===== src/rtl/uart_rx_pkg.sv =====
// Shared definitions for the UART receive controller.
//   state_t      : controller FSM states
//   parity_t     : parity-mode encodings driven to the receiver
//   DB_MIN/MAX   : legal data-bit range, DB_RST is the post-reset value
//   db_legal()   : true when a requested data-bit count is in range
package uart_rx_pkg;

    typedef enum logic [1:0] {
        ST_IDLE  = 2'd0,
        ST_RECV  = 2'd1,
        ST_PUSH  = 2'd2,
        ST_CLEAR = 2'd3
    } state_t;

    typedef enum logic [1:0] {
        PAR_NONE = 2'd0,
        PAR_ODD  = 2'd1,
        PAR_EVEN = 2'd2,
        PAR_MARK = 2'd3
    } parity_t;

    localparam logic [3:0] DB_MIN = 4'd5;
    localparam logic [3:0] DB_MAX = 4'd9;
    localparam logic [3:0] DB_RST = 4'd8;

    function automatic logic db_legal(input logic [3:0] bits);
        return (bits >= DB_MIN) && (bits <= DB_MAX);
    endfunction

endpackage


===== src/rtl/uart_rx_timeout_cnt.sv =====
// Character-timeout counter.
//   i_arm     : accepted push; arms the timer and restarts the count
//   i_clr     : frame in progress; restarts the count
//   i_idle    : controller idle with no frame active; gates counting
//   i_tick    : bit-period pulse
//   i_thresh  : timeout in bit times, 0 disables
//   o_timeout : one-cycle pulse when the count reaches i_thresh
module uart_rx_timeout_cnt #(
    parameter int TO_W = 8
) (
    input  logic            clk,
    input  logic            rst_n,
    input  logic            i_arm,
    input  logic            i_clr,
    input  logic            i_idle,
    input  logic            i_tick,
    input  logic [TO_W-1:0] i_thresh,
    output logic            o_timeout
);

    logic [TO_W-1:0] r_cnt;
    logic            r_armed;
    logic            r_timeout;
    logic            w_hit;

    assign w_hit     = r_armed && (i_thresh != '0) && (r_cnt == i_thresh);
    assign o_timeout = r_timeout;

    always_ff @(posedge clk or negedge rst_n) begin
        if (!rst_n) begin
            r_cnt     <= '0;
            r_armed   <= 1'b0;
            r_timeout <= 1'b0;
        end else begin
            r_timeout <= 1'b0;
            // A fresh push always re-arms, even on the cycle a timeout fires.
            if (i_arm) begin
                r_armed <= 1'b1;
                r_cnt   <= '0;
            end else if (w_hit) begin
                r_armed   <= 1'b0;
                r_cnt     <= '0;
                r_timeout <= 1'b1;
            end else if (i_clr) begin
                r_cnt <= '0;
            end else if (r_armed && i_idle && i_tick && (r_cnt != '1)) begin
                r_cnt <= r_cnt + TO_W'(1);
            end
        end
    end

endmodule


===== src/rtl/uart_rx_ctrl.sv =====
// UART receive controller: shadows CSR config into the receiver between
// frames, captures finished frames into the RX FIFO with a valid/ready
// handshake, clears receiver error flags after each push, flags overruns
// and raises a character timeout.
//   cfg_*            : CSR configuration inputs
//   bit_tick         : bit-period pulse (timeout counting)
//   frame_*, *_error : receiver status, rx_data valid with frame_complete
//   data_bits..      : shadowed config applied to the receiver
//   start_gate
//   error_clear      : one-cycle pulse after each accepted push
//   push_*           : RX FIFO write port, push_data = {perr, ferr, data}
//   overrun          : pulse, a frame arrived while a word was still pending
//   rx_timeout       : pulse, idle line for cfg_timeout bit times after a push
module uart_rx_ctrl
    import uart_rx_pkg::*;
#(
    parameter int DATA_W = 9,
    parameter int TO_W   = 8
) (
    input  logic              clk,
    input  logic              rst_n,
    input  logic              cfg_rx_en,
    input  logic [3:0]        cfg_data_bits,
    input  logic [1:0]        cfg_parity_mode,
    input  logic              cfg_stop_bits,
    input  logic [TO_W-1:0]   cfg_timeout,
    input  logic              bit_tick,
    input  logic              frame_active,
    input  logic              frame_complete,
    input  logic              frame_error,
    input  logic              parity_error,
    input  logic [DATA_W-1:0] rx_data,
    output logic [3:0]        data_bits,
    output logic [1:0]        parity_mode,
    output logic              stop_bits,
    output logic              start_gate,
    output logic              error_clear,
    output logic              push_valid,
    output logic [DATA_W+1:0] push_data,
    input  logic              push_ready,
    output logic              overrun,
    output logic              rx_timeout
);

    state_t              r_state, w_state_nxt;
    logic                w_capture;
    logic                w_push_valid;
    logic                w_error_clear;
    logic                w_drop;
    logic                w_cfg_load;
    logic [DATA_W+1:0]   r_push_data;
    logic                r_overrun;
    logic [3:0]          r_data_bits;
    logic [1:0]          r_parity_mode;
    logic                r_stop_bits;
    logic                r_start_gate;

    always_ff @(posedge clk or negedge rst_n) begin
        if (!rst_n) r_state <= ST_IDLE;
        else        r_state <= w_state_nxt;
    end

    always_comb begin
        w_state_nxt   = r_state;
        w_capture     = 1'b0;
        w_push_valid  = 1'b0;
        w_error_clear = 1'b0;
        case (r_state)
            ST_IDLE: begin
                // A frame may finish without us ever seeing frame_active.
                if (frame_complete) begin
                    w_capture   = 1'b1;
                    w_state_nxt = ST_PUSH;
                end else if (frame_active) begin
                    w_state_nxt = ST_RECV;
                end
            end
            ST_RECV: begin
                if (frame_complete) begin
                    w_capture   = 1'b1;
                    w_state_nxt = ST_PUSH;
                end else if (!frame_active) begin
                    // Aborted frame (e.g. false start): go back to idle.
                    w_state_nxt = ST_IDLE;
                end
            end
            ST_PUSH: begin
                w_push_valid = 1'b1;
                if (push_ready) w_state_nxt = ST_CLEAR;
            end
            ST_CLEAR: begin
                w_error_clear = 1'b1;
                w_state_nxt   = ST_IDLE;
            end
            default: w_state_nxt = ST_IDLE;
        endcase
    end

    // Frames finishing while a word is pending or errors are being cleared
    // are lost; the captured word and the handshake proceed untouched.
    assign w_drop     = frame_complete && ((r_state == ST_PUSH) || (r_state == ST_CLEAR));
    assign w_cfg_load = (r_state == ST_IDLE) && !frame_active;

    always_ff @(posedge clk or negedge rst_n) begin
        if (!rst_n) begin
            r_push_data   <= '0;
            r_overrun     <= 1'b0;
            r_data_bits   <= DB_RST;
            r_parity_mode <= PAR_NONE;
            r_stop_bits   <= 1'b0;
            r_start_gate  <= 1'b0;
        end else begin
            r_overrun <= w_drop;
            if (w_capture)
                r_push_data <= {parity_error, frame_error, rx_data};
            if (w_cfg_load) begin
                if (db_legal(cfg_data_bits))
                    r_data_bits <= cfg_data_bits;
                r_parity_mode <= cfg_parity_mode;
                r_stop_bits   <= cfg_stop_bits;
                r_start_gate  <= cfg_rx_en;
            end
        end
    end

    uart_rx_timeout_cnt #(.TO_W(TO_W)) u_timeout (
        .clk       (clk),
        .rst_n     (rst_n),
        .i_arm     (w_push_valid && push_ready),
        .i_clr     (frame_active),
        .i_idle    (w_cfg_load),
        .i_tick    (bit_tick),
        .i_thresh  (cfg_timeout),
        .o_timeout (rx_timeout)
    );

    assign push_valid  = w_push_valid;
    assign error_clear = w_error_clear;
    assign push_data   = r_push_data;
    assign overrun     = r_overrun;
    assign data_bits   = r_data_bits;
    assign parity_mode = r_parity_mode;
    assign stop_bits   = r_stop_bits;
    assign start_gate  = r_start_gate;

endmodule


===== config.mk =====
export PLATFORM = asap7
export DESIGN_NAME = uart_rx_ctrl
export DESIGN_NICKNAME = d
export VERILOG_FILES = /design/src/rtl/uart_rx_pkg.sv /design/src/rtl/uart_rx_timeout_cnt.sv /design/src/rtl/uart_rx_ctrl.sv
export SDC_FILE = /design/constraint.sdc
export NUM_CORES = 1
export LEC_CHECK = 0
export ABC_CLOCK_PERIOD_IN_PS = 225
export BUFFER_PORTS_ARGS = -buffer_cell BUFx4_ASAP7_75t_R
export CAP_MARGIN = 20
export CORE_UTILIZATION = 52
export CORNER = BC
export CTS_CLUSTER_DIAMETER = 40
export DETAILED_ROUTE_END_ITERATION = 8
export GPL_TIMING_DRIVEN = 0
export PLACE_DENSITY = 0.91
export SLEW_MARGIN = 20
export SYNTH_ARGS = -nofsm -noshare
export SYNTH_HDL_FRONTEND = slang
export SYNTH_SLANG_ARGS = --single-unit

===== constraint.sdc =====
# times in ps, capacitances in fF
create_clock -name clk -period 225 [get_ports clk]
set_clock_uncertainty 15 [all_clocks]
set_input_delay 56.25 -clock clk [delete_from_list [all_inputs] [get_ports clk]]
set_output_delay 56.25 -clock clk [all_outputs]
set_load 0.5 [all_outputs]

* Yosys cells after proc, flatten, opt, wreduce, memory -nomap -nowiden
Cells that the tools add are included.
** Storage, ports and cells
- Register bits :: 32
- Input bits :: 33
- Output and inout port bits :: 23
- Logic and storage cells :: 57
** Operators by class
- Add/sub/neg operators :: 1
- $lt $le $gt $ge :: 2
- Equal/unequal tests :: 8
- Mux-type cells :: 18
- Reduce and logical (&&, ||, !) cells :: 18
** Operator list (number)
- $mux 8 :: 4
- $mux 2 :: 5
- $logic_and 1x1->1 :: 9
- $add 8x1->8 const B :: 1
- $eq 8x8->1 :: 1
- $mux 1 :: 8
- $ne 8x8->1 const B :: 1
- $pmux 2 s4 :: 1
- $reduce_bool 8->1 :: 1
- $ne 3x3->1 const B :: 2
- $eq 2x2->1 const B :: 2
- $ge 4x3->1 const B :: 1
- $le 4x4->1 const B :: 1
- $reduce_bool 4->1 :: 1
- $reduce_and 3->1 :: 1
- $eq 2x1->1 const B :: 1
- $logic_not 2->1 :: 1
- $ne 2x2->1 const B :: 1
- $reduce_and 2->1 :: 1
- $reduce_bool 2->1 :: 1
- $reduce_or 2->1 :: 1
- $logic_not 1->1 :: 1
- $logic_or 1x1->1 :: 1

* Depth between registers and ports, before layout
Gate-level depths: netlist of the first run.
- Word-level depth :: 9
- Gate-level depth with buffers :: 6

* Hierarchy
A second synthesis of the first run with hierarchy kept.
** Second synthesis, totals
- Cell total of the unflattened synthesis :: 173
- Area, all modules :: 24.392 µm²
** Modules (own cells, without submodules)
- uart_rx_ctrl :: instances 1, cells each 109, area each 15.047 µm², sequential area each 8.340 µm²
- uart_rx_timeout_cnt :: instances 1, cells each 64, area each 9.346 µm², sequential area each 3.791 µm²

* Worst setup path before layout of the first run
Ideal clock, no wire load.
- Path kind :: input to register
- Start :: in bit_tick
- End :: reg u_timeout.r_cnt[2]
- Setup time :: 14.6 ps
- Arrival time :: 182.0 ps
- Required time :: 195.4 ps
- Path slack :: 13.3 ps
- Stages :: 6
- Buffers on the path :: 1
- Cells stage by stage :: INVx1 > OR5x1 > BUFx3 > OR4x1 > XOR2x2 > AND2x2
** On the way
- Word-level cells in the longest chain between the ends :: 3
** Ends and longest elaborated chain
- from (decl) :: line uart_rx_ctrl.sv:27 : input logic bit_tick,
- $logic_and 1x1->1 (2 in series) :: line uart_rx_timeout_cnt.sv:46 : end else if (r_armed && i_idle && i_tick && (r_cnt != '1)) begin
- $reduce_bool 4->1 (no source line)
- to (signal assigned) :: line uart_rx_timeout_cnt.sv:47 : r_cnt <= r_cnt + TO_W'(1);
- to (decl) :: line uart_rx_timeout_cnt.sv:21 : logic [TO_W-1:0] r_cnt;
No other way between the ends.
A chain may end at the register's enable or synchronous reset.

* Final worst setup path of the first run
- Start :: reg r_state[1]
- End :: reg u_timeout.r_cnt[2]
** On the way
- Word-level cells in the longest chain between the ends :: 6
- Elaborated cells on any way between the ends :: 10
- Classes of those cells :: 1 x eq/ne; 2 x mux; 7 x reduce/logical
** Ends and longest elaborated chain
- from (decl) :: line uart_rx_ctrl.sv:45 : state_t r_state, w_state_nxt;
- from (signal assigned) :: line uart_rx_ctrl.sv:60 : else r_state <= w_state_nxt;
- $logic_not 2->1 :: line uart_rx_ctrl.sv:102 : assign w_cfg_load = (r_state == ST_IDLE) && !frame_active;
- $logic_and 1x1->1 :: line uart_rx_ctrl.sv:102
- $logic_and 1x1->1 (3 in series) :: line uart_rx_timeout_cnt.sv:46
- $reduce_bool 4->1 (no source line)
Several ways; a longest one is shown, not always the timed one.

==> impl_metrics.toml, run 1 <==
[outcome]
outcome = "completed"

[critical_path]
start_to_end_type_of_the_worst_setup_path = "flip-flop to flip-flop"
worstReg2RegStart = "r_state[1]"
slowest_stage = "DFFASRHQNx1_ASAP7_75t_R"
worst_reg2reg_setup_slack_ps = 7
start_kind = "flip-flop"
critical-path-max-stage-delay_ps = 52
worst-endpoint-arrival_ps = 227
critical_path.startpoint = "r_state[1]"
cp_max_fo = 7
worst-endpoint-required_ps = 234
crit_path_cell_trace = "INVx2 -> OR5x1 -> BUFx3 -> OR4x1 -> XOR2x2 -> AND2x2"
setup.worst_path.end_class = "flip-flop"

[finish]
most-common-layout-cells = "BUFx4_ASAP7_75t_R (55), DFFASRHQNx1_ASAP7_75t_R (32), TIEHIx1_ASAP7_75t_R (32)"
post-route-util = 0.756
syn_to_final_growth_pct = 40.2
num-nets-final = 290
layout-drive-gt1-share = 0.349
final.fill_count = 225
final_common_cell = "BUFx4_ASAP7_75t_R"
num_antenna_cells = 0

[power]
design_power_total_uw = 876
power_density_mw_per_mm2 = 26900
peak_supply_drop_mv = 6.14
static-leakage-power_uw = 0.0156

[sta]
final_period_minus_worst_setup_slack_ps = 218
timing.setup.tns_ps = 0
rsz0062_at_grt = "no"
slew_violations = 0
max_slew.worst_pin.slew_ps = 65.7
timing.max_slew.rel_slack = 0.795
hold_violations = 0
finalCritPeriodShare = 0.967
final-setup-viol-count = 0
maxClockFrequency_mhz = 4600

[routing]
ant_nets = 0
num_vias = 1731
routed_wl_um = 422
m3WireLength_um = 197
m4_length_um = 49
route.detailed.drc = 0
detail_route.vias_per_cell = 5.66
avgRoutedWirePerCell_um = 1.38
detail_route.iter0.violations = 39
first_pass_iters = 2
detail_route.wirelength.m2_um = 144

[grt]
pin_count_of_the_biggest_net_entering_global_routing = 33
grt_pass1_vias = 1630
globalRoute.totalOverflow = 0
groute.usage.overall = 0.0715
grt_first_pass_wirelength_um = 695

[cts]
clockRootBuffer = "BUFx2_ASAP7_75t_R"
worst_setup_hold_path_clk_slew_ps = 22
cts_hold_buffers = 0
cts.sinks = 32
cts_tree = "built"
ctsHtreeMaxLevel = 2
cts_max_path_buffers = 2
tritoncts.num_buffers = 5
clk-insertion-delay-late_ps = 37

[floorplan]
vertical_die_dimension_um = 8.68
start_util = 0.539
ios = 56
row_count = 24
placeableCoreArea_um2 = 43.0
fp.dieArea_um2 = 75.3
fp.dieW_um = 8.68

[synth]
syn_inst = 162
ys_ff_latch = 32
synth_top_flop_cell = "DFFASRHQNx1_ASAP7_75t_R"
synthArstFlopShare = 1.00
syn-cell-area_um2 = 23.2
mean_post_synth_cell_area_um2 = 0.143
synth_warnings = 1
synth_cell_type_count = 24
synth.yosys.seq_area_share = 0.523

[run]
cap_viol_max_count = 0

[place]
detailed_place_hpwl_um = 339
port_buffers = 55
finalWeightedCongestion = 0.502

[hold_path]
worstHoldPathType = "input pin to async pin"
-- power breakdown --
part / internal, uW / total [uW] / switching (uW) / leakage (uW)
registers: 289 / 345 / 56.6 / 0.00358
logic: 245 / 386 / 141 / 0.0114
clock network: 72.0 / 145 / 72.6 / 0.000571
-- synth_stat cells (all sizes together) (2+ instances only) --
cell type,count,share of area
DFFASRHQN,32,0.52
INV,31,0.059
NOR2,18,0.068
AO21,17,0.064
NAND2,9,0.034
AND3,8,0.031
AND2,7,0.026
OR3,6,0.023
OR4,6,0.026
XNOR2,5,0.036
BUF,4,0.013
OA21,4,0.018
OAI21,4,0.020
OR5,3,0.015
OA211,2,0.010
XOR2,2,0.014
-- registers in the layout, indices dropped and copies added (netlist names) --
name / flops
r_state: 2
u_timeout.r_armed: 1
u_timeout.o_timeout: 1
data_bits: 4
push_data: 11
u_timeout.r_cnt: 8
parity_mode: 2
overrun: 1
stop_bits: 1
start_gate: 1
-- cell families (layout without fill, tap and decap cells) --
kind of cell,Yosys count,in the layout,synth area share
AOI/OAI and AO/OA,30,30,0.130
xor gates and xnor gates,7,7,0.0497
buffers and inverters,35,100,0.0723
DFF,32,32,0.523
other,1,32,0.00189
and+or+nand+nor,57,57,0.223
-- layer usage --
layer  track usage  part of all wire  vias to the layer above
M1               -                 -                      678
M2           0.144              0.34                      889
M3           0.136              0.47                      133
M4          0.0357              0.12                       31
M5          0.0373             0.071                        0
M6               0                 0                        0
M7               0                 0                        -
-- per-stage QoR --
step / cells / hold slack (ps) / instance area (um^2) / setup WS [ps]
finish: 306 / 9.37 / 32.5 / 7.39
global route: 306 / 10.4 / 32.5 / 2.99
CTS: 304 / 11.6 / 32.4 / 0.915
detailed placement: 296 / 33.1 / 31.6 / -7.75
global placement: 296 / 32.7 / 31.6 / -6.25
floorplan: 193 / 15.5 / 24.6 / 13.3
-- area by class of cell --
type	instances	area, um^2	area share
clock buffers	7	0.714	0.0220
clock inverters	1	0.0729	0.00224
inverters	31	1.37	0.0421
plain buffers	4	0.306	0.00941
well taps	48	1.40	0.0430
flip-flops and latches	32	12.1	0.373
repair buffers	57	5.79	0.178
multi-input cells	94	9.35	0.287
tie cells	32	1.40	0.0430
-- path summary, 6_finish.rpt --
| check | endpoint | depth (start not counted) |
|---|---|---|
| worst max-delay path | u_timeout.r_cnt[2] | 6 |
| worst min-delay path | u_timeout.r_cnt[6] | 1 |
| worst max register to register | u_timeout.r_cnt[2] | 6 |
| worst min register to register | data_bits[1] | 2 |
| max in group asynchronous | data_bits[3] | 1 |
| min in group clk | push_data[2] | 2 |
-- worst max-delay path: cells and delay by family, from the launching register on --
| kind | cells | cell delay, ps |
|---|---|---|
| flip-flops | 1 | 52 |
| XOR/XNOR | 1 | 28 |
| AND/OR/NAND/NOR | 3 | 79 |
| buffers and inverters | 2 | 30 |
-- what timing repair did --
item	in CTS	in global routing
resized for setup	0	0
hold endpoints to repair	0	0
setup buffers	0	2
endpoints found under the setup margin	0	1
(Power assumes the default switching activity.)
==> inputs of run 2 (changes only) <==
--- a/config.mk
+++ b/config.mk
@@ -13,8 +13,10 @@
 export CTS_CLUSTER_DIAMETER = 40
 export DETAILED_ROUTE_END_ITERATION = 8
 export GPL_TIMING_DRIVEN = 0
-export PLACE_DENSITY = 0.91
+export PLACE_DENSITY = 0.9
 export SLEW_MARGIN = 20
 export SYNTH_ARGS = -nofsm -noshare
 export SYNTH_HDL_FRONTEND = slang
+export SYNTH_HIERARCHICAL = 1
+export SYNTH_MINIMUM_KEEP_SIZE = 0
 export SYNTH_SLANG_ARGS = --single-unit
==> run 2 against run 1 <==
Net effect:
- sequential share of layout area down 2.1 points
- final cell count up 6.5%
- non-clock buffer count up 7
- sequential power down 7.0%
- register-to-register slack worse by 2 ps
- critical path type unchanged
==> impl_metrics.toml, run 2 <==
[power]
pwr-share-comb = 0.467
power.clock.fraction = 0.163
power.share.sequential = 0.370
power.net_switching_uw = 270
p_sw_frac = 0.311
static-leakage-power_uw = 0.0178
power_report.internal_total_uw = 598
power_density_mw_per_mm2 = 25200
peak_supply_drop_mv = 4.77

[synth]
synth_top_cell_by_area = "DFFASRHQNx1_ASAP7_75t_R"
syn_inst = 173
synth_top_flop_cell = "DFFASRHQNx1_ASAP7_75t_R"
synth_warnings = 33
synth_cell_type_count = 30
synthArstFlopShare = 1.00
yosysMostFrequentCell = "INVx1_ASAP7_75t_R"
synthDominantCellAreaShare = 0.497
synth.yosys.seq_area_share = 0.497
syn-cell-area_um2 = 24.4
mean_post_synth_cell_area_um2 = 0.141
ys_ff_latch = 32
netlist_top_cells_area = "DFFASRHQNx1_ASAP7_75t_R (50%), AO21x1_ASAP7_75t_R (7.5%), INVx1_ASAP7_75t_R (6.1%)"
post_synth_most_frequent_cells = "INVx1_ASAP7_75t_R (34), DFFASRHQNx1_ASAP7_75t_R (32), AO21x1_ASAP7_75t_R (21)"

[critical_path]
start_to_end_type_of_the_worst_setup_path = "flip-flop to flip-flop"
worst-endpoint-arrival_ps = 229
cp_max_fo = 4
setup.worst_path.end_class = "flip-flop"
worst-endpoint-required_ps = 234
start_kind = "flip-flop"

[sta]
maxClockFrequency_mhz = 4550
rsz0062_at_grt = "no"
final_period_minus_worst_setup_slack_ps = 220
hold_violations = 0
finalCritPeriodShare = 0.977
timing.setup.tns_ps = 0
timing.max_slew.rel_slack = 0.822
max_slew.worst_pin.slew_ps = 57.1
slew_violations = 0
final-setup-viol-count = 0

[run]
cap_viol_max_count = 0

[hold_path]
worstHoldPathType = "input pin to async pin"

[grt]
grt_pass1_vias = 1792
groute.usage.overall = 0.0764
grt_first_pass_wirelength_um = 763
globalRoute.totalOverflow = 0
pin_count_of_the_biggest_net_entering_global_routing = 33

[cts]
ctsHtreeMaxLevel = 2
cts.sinks = 32
cts_max_path_buffers = 2
worst_setup_hold_path_clk_slew_ps = 22
tritoncts.num_buffers = 5
cts_tree = "built"
clockRootBuffer = "BUFx2_ASAP7_75t_R"
clk-insertion-delay-late_ps = 37
postCtsResizedCells = 0

[routing]
num_vias = 1871
route.detailed.drc = 0
ant_nets = 0
detail_route.iter0.violations = 22
m3WireLength_um = 216
routed_wl_um = 467
avgRoutedWirePerCell_um = 1.43
m4_length_um = 51
detail_route.vias_per_cell = 5.74
detail_route.wirelength.m2_um = 161
first_pass_iters = 2

[finish]
num_antenna_cells = 0
final.fill_count = 249
stdcell_area_um2 = 34.5
filler_free_cell_count_of_the_finished_design = 326
multi_input_combinational_cell_area_um2 = 10.3
layout-drive-gt1-share = 0.402
syn_to_final_growth_pct = 41.2
final-seq-area_um2 = 12.1
largest_register_ffs = 11
num-nets-final = 308
most-common-layout-cells = "BUFx4_ASAP7_75t_R (55), INVx1_ASAP7_75t_R (34), DFFASRHQNx1_ASAP7_75t_R (32), TIEHIx1_ASAP7_75t_R (32), AO21x1_ASAP7_75t_R (21)"
final_common_cell = "BUFx4_ASAP7_75t_R"

[place]
port_buffers = 55
dp.cells = 308
detailed_place_hpwl_um = 358
finalWeightedCongestion = 0.506
place_area_um2 = 32.8

[floorplan]
fp.dieW_um = 8.85
vertical_die_dimension_um = 8.85
placeableCoreArea_um2 = 45.9
ios = 56
start_util = 0.531
fp.dieArea_um2 = 78.3
row_count = 25

[outcome]
outcome = "completed"
-- run 2: cell count changes in the layout (fill, tap and decap cells not counted), moves of 4 or more --
cell / previous run / this run
AO21x1_ASAP7_75t_R: 17 / 21
AND3x1_ASAP7_75t_R: 7 / 3
BUFx3_ASAP7_75t_R: 3 / 10
INVx1_ASAP7_75t_R: 30 / 34
OA211x2_ASAP7_75t_R: 2 / 7
-- run 2: worst paths after layout --
kind,startpoint,endpoint,slack (ps),cells past startpoint
setup / recovery,r_state[0],u_timeout/r_cnt[2],5,8
hold / removal,rst_n,data_bits[2],12,1
setup reg to reg,r_state[0],u_timeout/r_cnt[2],5,8
hold reg to reg,data_bits[0],data_bits[0],25,1
max in group asynchronous,rst_n,data_bits[3],153,1
min in group clk,push_ready,r_state[0],20,2
-- run 2: cells by family (layout without fill, tap and decap cells) --
family / Yosys count / count (layout) / synth area share
flops: 32 / 32 / 0.497
xor+xnor: 9 / 9 / 0.0610
compound gates: 44 / 44 / 0.186
other cells: 2 / 32 / 0.00359
buf+inv: 39 / 112 / 0.0789
simple gates: 47 / 47 / 0.173
-- run 2: stage by stage --
stage	utilization	total power, uW	setup WS, ps	hold WS [ps]
6_report	0.750	869	5.07	12.4
2_1_floorplan	-	536	-6.48	15.5
4_1_cts	0.741	855	-0.568	12.3
3_5_place_dp	0.715	702	-27.9	24.4
5_1_grt	0.750	899	0.301	11.8
3_3_place_gp	0.715	698	-27.2	23.6
-- run 2: routing by layer --
layer,track usage,part of all wire,vias up
M3,0.146,0.46,128
M4,0.0266,0.11,36
M5,0.0463,0.081,0
M7,0,0,-
M6,0,0,0
M2,0.158,0.34,982
M1,-,-,725
-- run 2: power by group through the flow --
stage / Sequential [uW] / Clock, uW / Combinational (uW)
global placement: 331 / 0 / 367
global route: 325 / 149 / 425
detailed placement: 332 / 0 / 369
floorplan: 327 / 0 / 209
finish: 321 / 142 / 406
CTS: 323 / 144 / 389
-- run 2: what timing repair did --
| item | 4_1_cts | 5_1_grt |
|---|---|---|
| setup buffers | 5 | 5 |
| endpoints found under the hold margin | 0 | 0 |
| setup endpoints to repair | 6 | 5 |
| hold buffers | 0 | 0 |
| pin swaps | 1 | 1 |
-- run 2: layout make-up --
| cell class | count | share of cell area |
|---|---|---|
| multi-input cells | 100 | 0.299 |
| flip-flops and latches | 32 | 0.352 |
| well taps | 50 | 0.0423 |
| clock inverters | 1 | 0.00212 |
| tie cells | 32 | 0.0406 |
| repair buffers | 65 | 0.188 |
| plain buffers | 3 | 0.00846 |
| inverters | 36 | 0.0474 |
| clock buffers | 7 | 0.0195 |
-- run 2: critical path, cell delays in order, from the launching register on --
cell,delay [ps]
DFFASRHQNx1_ASAP7_75t_R,50
INVx1_ASAP7_75t_R,8
OR3x2_ASAP7_75t_R,28
INVx4_ASAP7_75t_R,7
AND2x4_ASAP7_75t_R,14
OA211x2_ASAP7_75t_R,24
AND3x1_ASAP7_75t_R,23
XNOR2x2_ASAP7_75t_R,23
AND2x2_ASAP7_75t_R,14
==> inputs of run 3 (changes only) <==
--- a/config.mk
+++ b/config.mk
@@ -8,12 +8,14 @@
 export ABC_CLOCK_PERIOD_IN_PS = 225
 export BUFFER_PORTS_ARGS = -buffer_cell BUFx4_ASAP7_75t_R
 export CAP_MARGIN = 20
-export CORE_UTILIZATION = 52
+export CELL_PAD_IN_SITES_DETAIL_PLACEMENT = 1
+export CELL_PAD_IN_SITES_GLOBAL_PLACEMENT = 1
+export CORE_UTILIZATION = 41
 export CORNER = BC
 export CTS_CLUSTER_DIAMETER = 40
 export DETAILED_ROUTE_END_ITERATION = 8
 export GPL_TIMING_DRIVEN = 0
-export PLACE_DENSITY = 0.9
+export PLACE_DENSITY = 0.91
 export SLEW_MARGIN = 20
 export SYNTH_ARGS = -nofsm -noshare
 export SYNTH_HDL_FRONTEND = slang
==> run 3 against run 2 <==
Net effect:
- fmax decreased by 0.70%
- clock-buffer cell count decreased by 1
- clock power about the same
- design area increased by 0.63%
- setup slack got worse by 1.5 ps
- sequential cell count unchanged
- die area increased by 21%
- register-to-register slack got worse by 2 ps
- sequential share of layout area decreased by 0.22 points
- power increased by 2.0%
- critical path type unchanged
- critical endpoint unchanged
==> impl_metrics.toml, run 3 (synthesis gave the netlist of run 2 again) <==
[power]
static-leakage-power_uw = 0.0177
pwr-share-comb = 0.470
power_report.internal_total_uw = 602
power.net_switching_uw = 283
peak_supply_drop_mv = 3.97
power_density_mw_per_mm2 = 25500
power.clock.fraction = 0.164
p_sw_frac = 0.320
power.share.sequential = 0.366

[grt]
groute.usage.overall = 0.0721
grt_pass1_vias = 1918
grt_first_pass_wirelength_um = 870
pin_count_of_the_biggest_net_entering_global_routing = 33
globalRoute.totalOverflow = 0

[place]
port_buffers = 55
placement_setup_slack_ps = -28.2
finalWeightedCongestion = 0.511
detailed_place_hpwl_um = 410
dp.cells = 314

[routing]
detail_route.iter0.violations = 33
first_pass_iters = 4
num_vias = 1880
avgRoutedWirePerCell_um = 1.63
routed_wl_um = 538
detail_route.vias_per_cell = 5.68
ant_nets = 0
route.detailed.drc = 0

[run]
cap_viol_max_count = 0

[floorplan]
placeableCoreArea_um2 = 58.0
start_util = 0.421
fp.dieW_um = 9.71
vertical_die_dimension_um = 9.71
row_count = 28
ios = 56
fp.dieArea_um2 = 94.3

[sta]
timing.final.ws_setup_ps = 3.53
final_period_minus_worst_setup_slack_ps = 221
slew_violations = 0
timing.max_slew.rel_slack = 0.808
rsz0062_at_grt = "yes"
fin_worst_hold_slack_ps = 11.6
finalCritPeriodShare = 0.984
maxClockFrequency_mhz = 4520
max_slew.worst_pin.slew_ps = 61.5
final-setup-viol-count = 0
hold_violations = 0

[critical_path]
worstReg2RegStart = "r_state[1]"
critical_path.startpoint = "r_state[1]"
worst_reg2reg_setup_slack_ps = 4
cp_max_fo = 4
worst-endpoint-arrival_ps = 231
setup.worst_path.end_class = "flip-flop"
r2r_end = "u_timeout/r_cnt[2]"
critical_path_capture_point = "u_timeout/r_cnt[2]"
start_to_end_type_of_the_worst_setup_path = "flip-flop to flip-flop"
reg2reg_depth = 8
worst-endpoint-required_ps = 235
start_kind = "flip-flop"

[cts]
ctsHtreeMaxLevel = 2
tritoncts.num_buffers = 5
cts_tree = "built"
worst_setup_hold_path_clk_slew_ps = 26
cts_max_path_buffers = 2
clockRootBuffer = "BUFx2_ASAP7_75t_R"
cts.sinks = 32
clk-insertion-delay-late_ps = 38

[outcome]
outcome = "completed"

[finish]
post-route-util = 0.598
largest_register_ffs = 11
syn_to_final_growth_pct = 42.1
filler_free_cell_count_of_the_finished_design = 331
num-nets-final = 307
num_antenna_cells = 0
layout-drive-gt1-share = 0.400
final_common_cell = "BUFx4_ASAP7_75t_R"
most-common-layout-cells = "BUFx4_ASAP7_75t_R (55), INVx1_ASAP7_75t_R (34), DFFASRHQNx1_ASAP7_75t_R (32), TIEHIx1_ASAP7_75t_R (32), AO21x1_ASAP7_75t_R (21)"

[hold_path]
worstHoldPathType = "input pin to async pin"
==> run 3: what timing repair did <==
item	CTS	global route
endpoints found under the setup margin	8	3
pin swaps	2	4
cloned	0	0
endpoints found under the hold margin	0	0
gates resized for setup	0	2
setup buffers	6	3
hold buffers	0	0
==> run 3: worst max-delay path, stage by stage, from the launching register on <==
cell and delay, ps:
DFFASRHQNx1_ASAP7_75t_R 53, INVx2_ASAP7_75t_R 10, OR3x2_ASAP7_75t_R 29, INVx4_ASAP7_75t_R 7, AND2x4_ASAP7_75t_R 14, OA211x2_ASAP7_75t_R 20, AND3x1_ASAP7_75t_R 22, XNOR2x2_ASAP7_75t_R 22
AND2x2_ASAP7_75t_R 14
==> run 3: stage by stage <==
| stage | cell area (um^2) | TNS, ps | power, uW |
|---|---|---|---|
| 2_1_floorplan | 25.8 | -9.61 | 536 |
| 3_3_place_gp | 33.0 | -181 | 700 |
| 3_5_place_dp | 33.0 | -187 | 708 |
| 4_1_cts | 34.3 | 0 | 871 |
| 5_1_grt | 34.7 | -1.76 | 920 |
| 6_report | 34.7 | 0 | 886 |
==> run 3: worst min-delay path by stage <==
| stage | depth (start not counted) | to | start | slack (ps) |
|---|---|---|---|---|
| detailed placement | 1 | data_bits[0] | data_bits[0] | 24 |
| CTS | 1 | data_bits[2] | rst_n | 11 |
| global placement | 1 | data_bits[0] | data_bits[0] | 24 |
| floorplan | 0 | data_bits[3] | rst_n | 15 |
| global route | 1 | u_timeout/r_cnt[7] | rst_n | 9 |
| finish | 1 | data_bits[2] | rst_n | 12 |
==> run 3: per-layer routing <==
layer	vias to the layer above	GRT usage	routed length, um
M7	-	0	0
M6	0	0	0
M5	0	0.0383	36
M4	36	0.0202	33
M3	103	0.142	263
M2	1020	0.152	204
M1	721	-	-
==> run 3: power by group through the flow <==
stage          registers (uW)  clock network (uW)  logic (uW)
4_1_cts                   325                 148         398
2_1_floorplan             327                   0         209
5_1_grt                   329                 154         437
3_3_place_gp              332                   0         368
6_report                  324                 145         416
3_5_place_dp              334                   0         374
==> run 3: layout make-up <==
class,instances,area (um^2)
plain buffers,3,0.292
clock buffers,6,0.598
clock inverters,2,0.160
fillers,434,23.3
inverters,36,1.63
multi-input cells,100,10.4
flip-flops and latches,32,12.1
well taps,56,1.63
tie cells,32,1.40
repair buffers,64,6.46
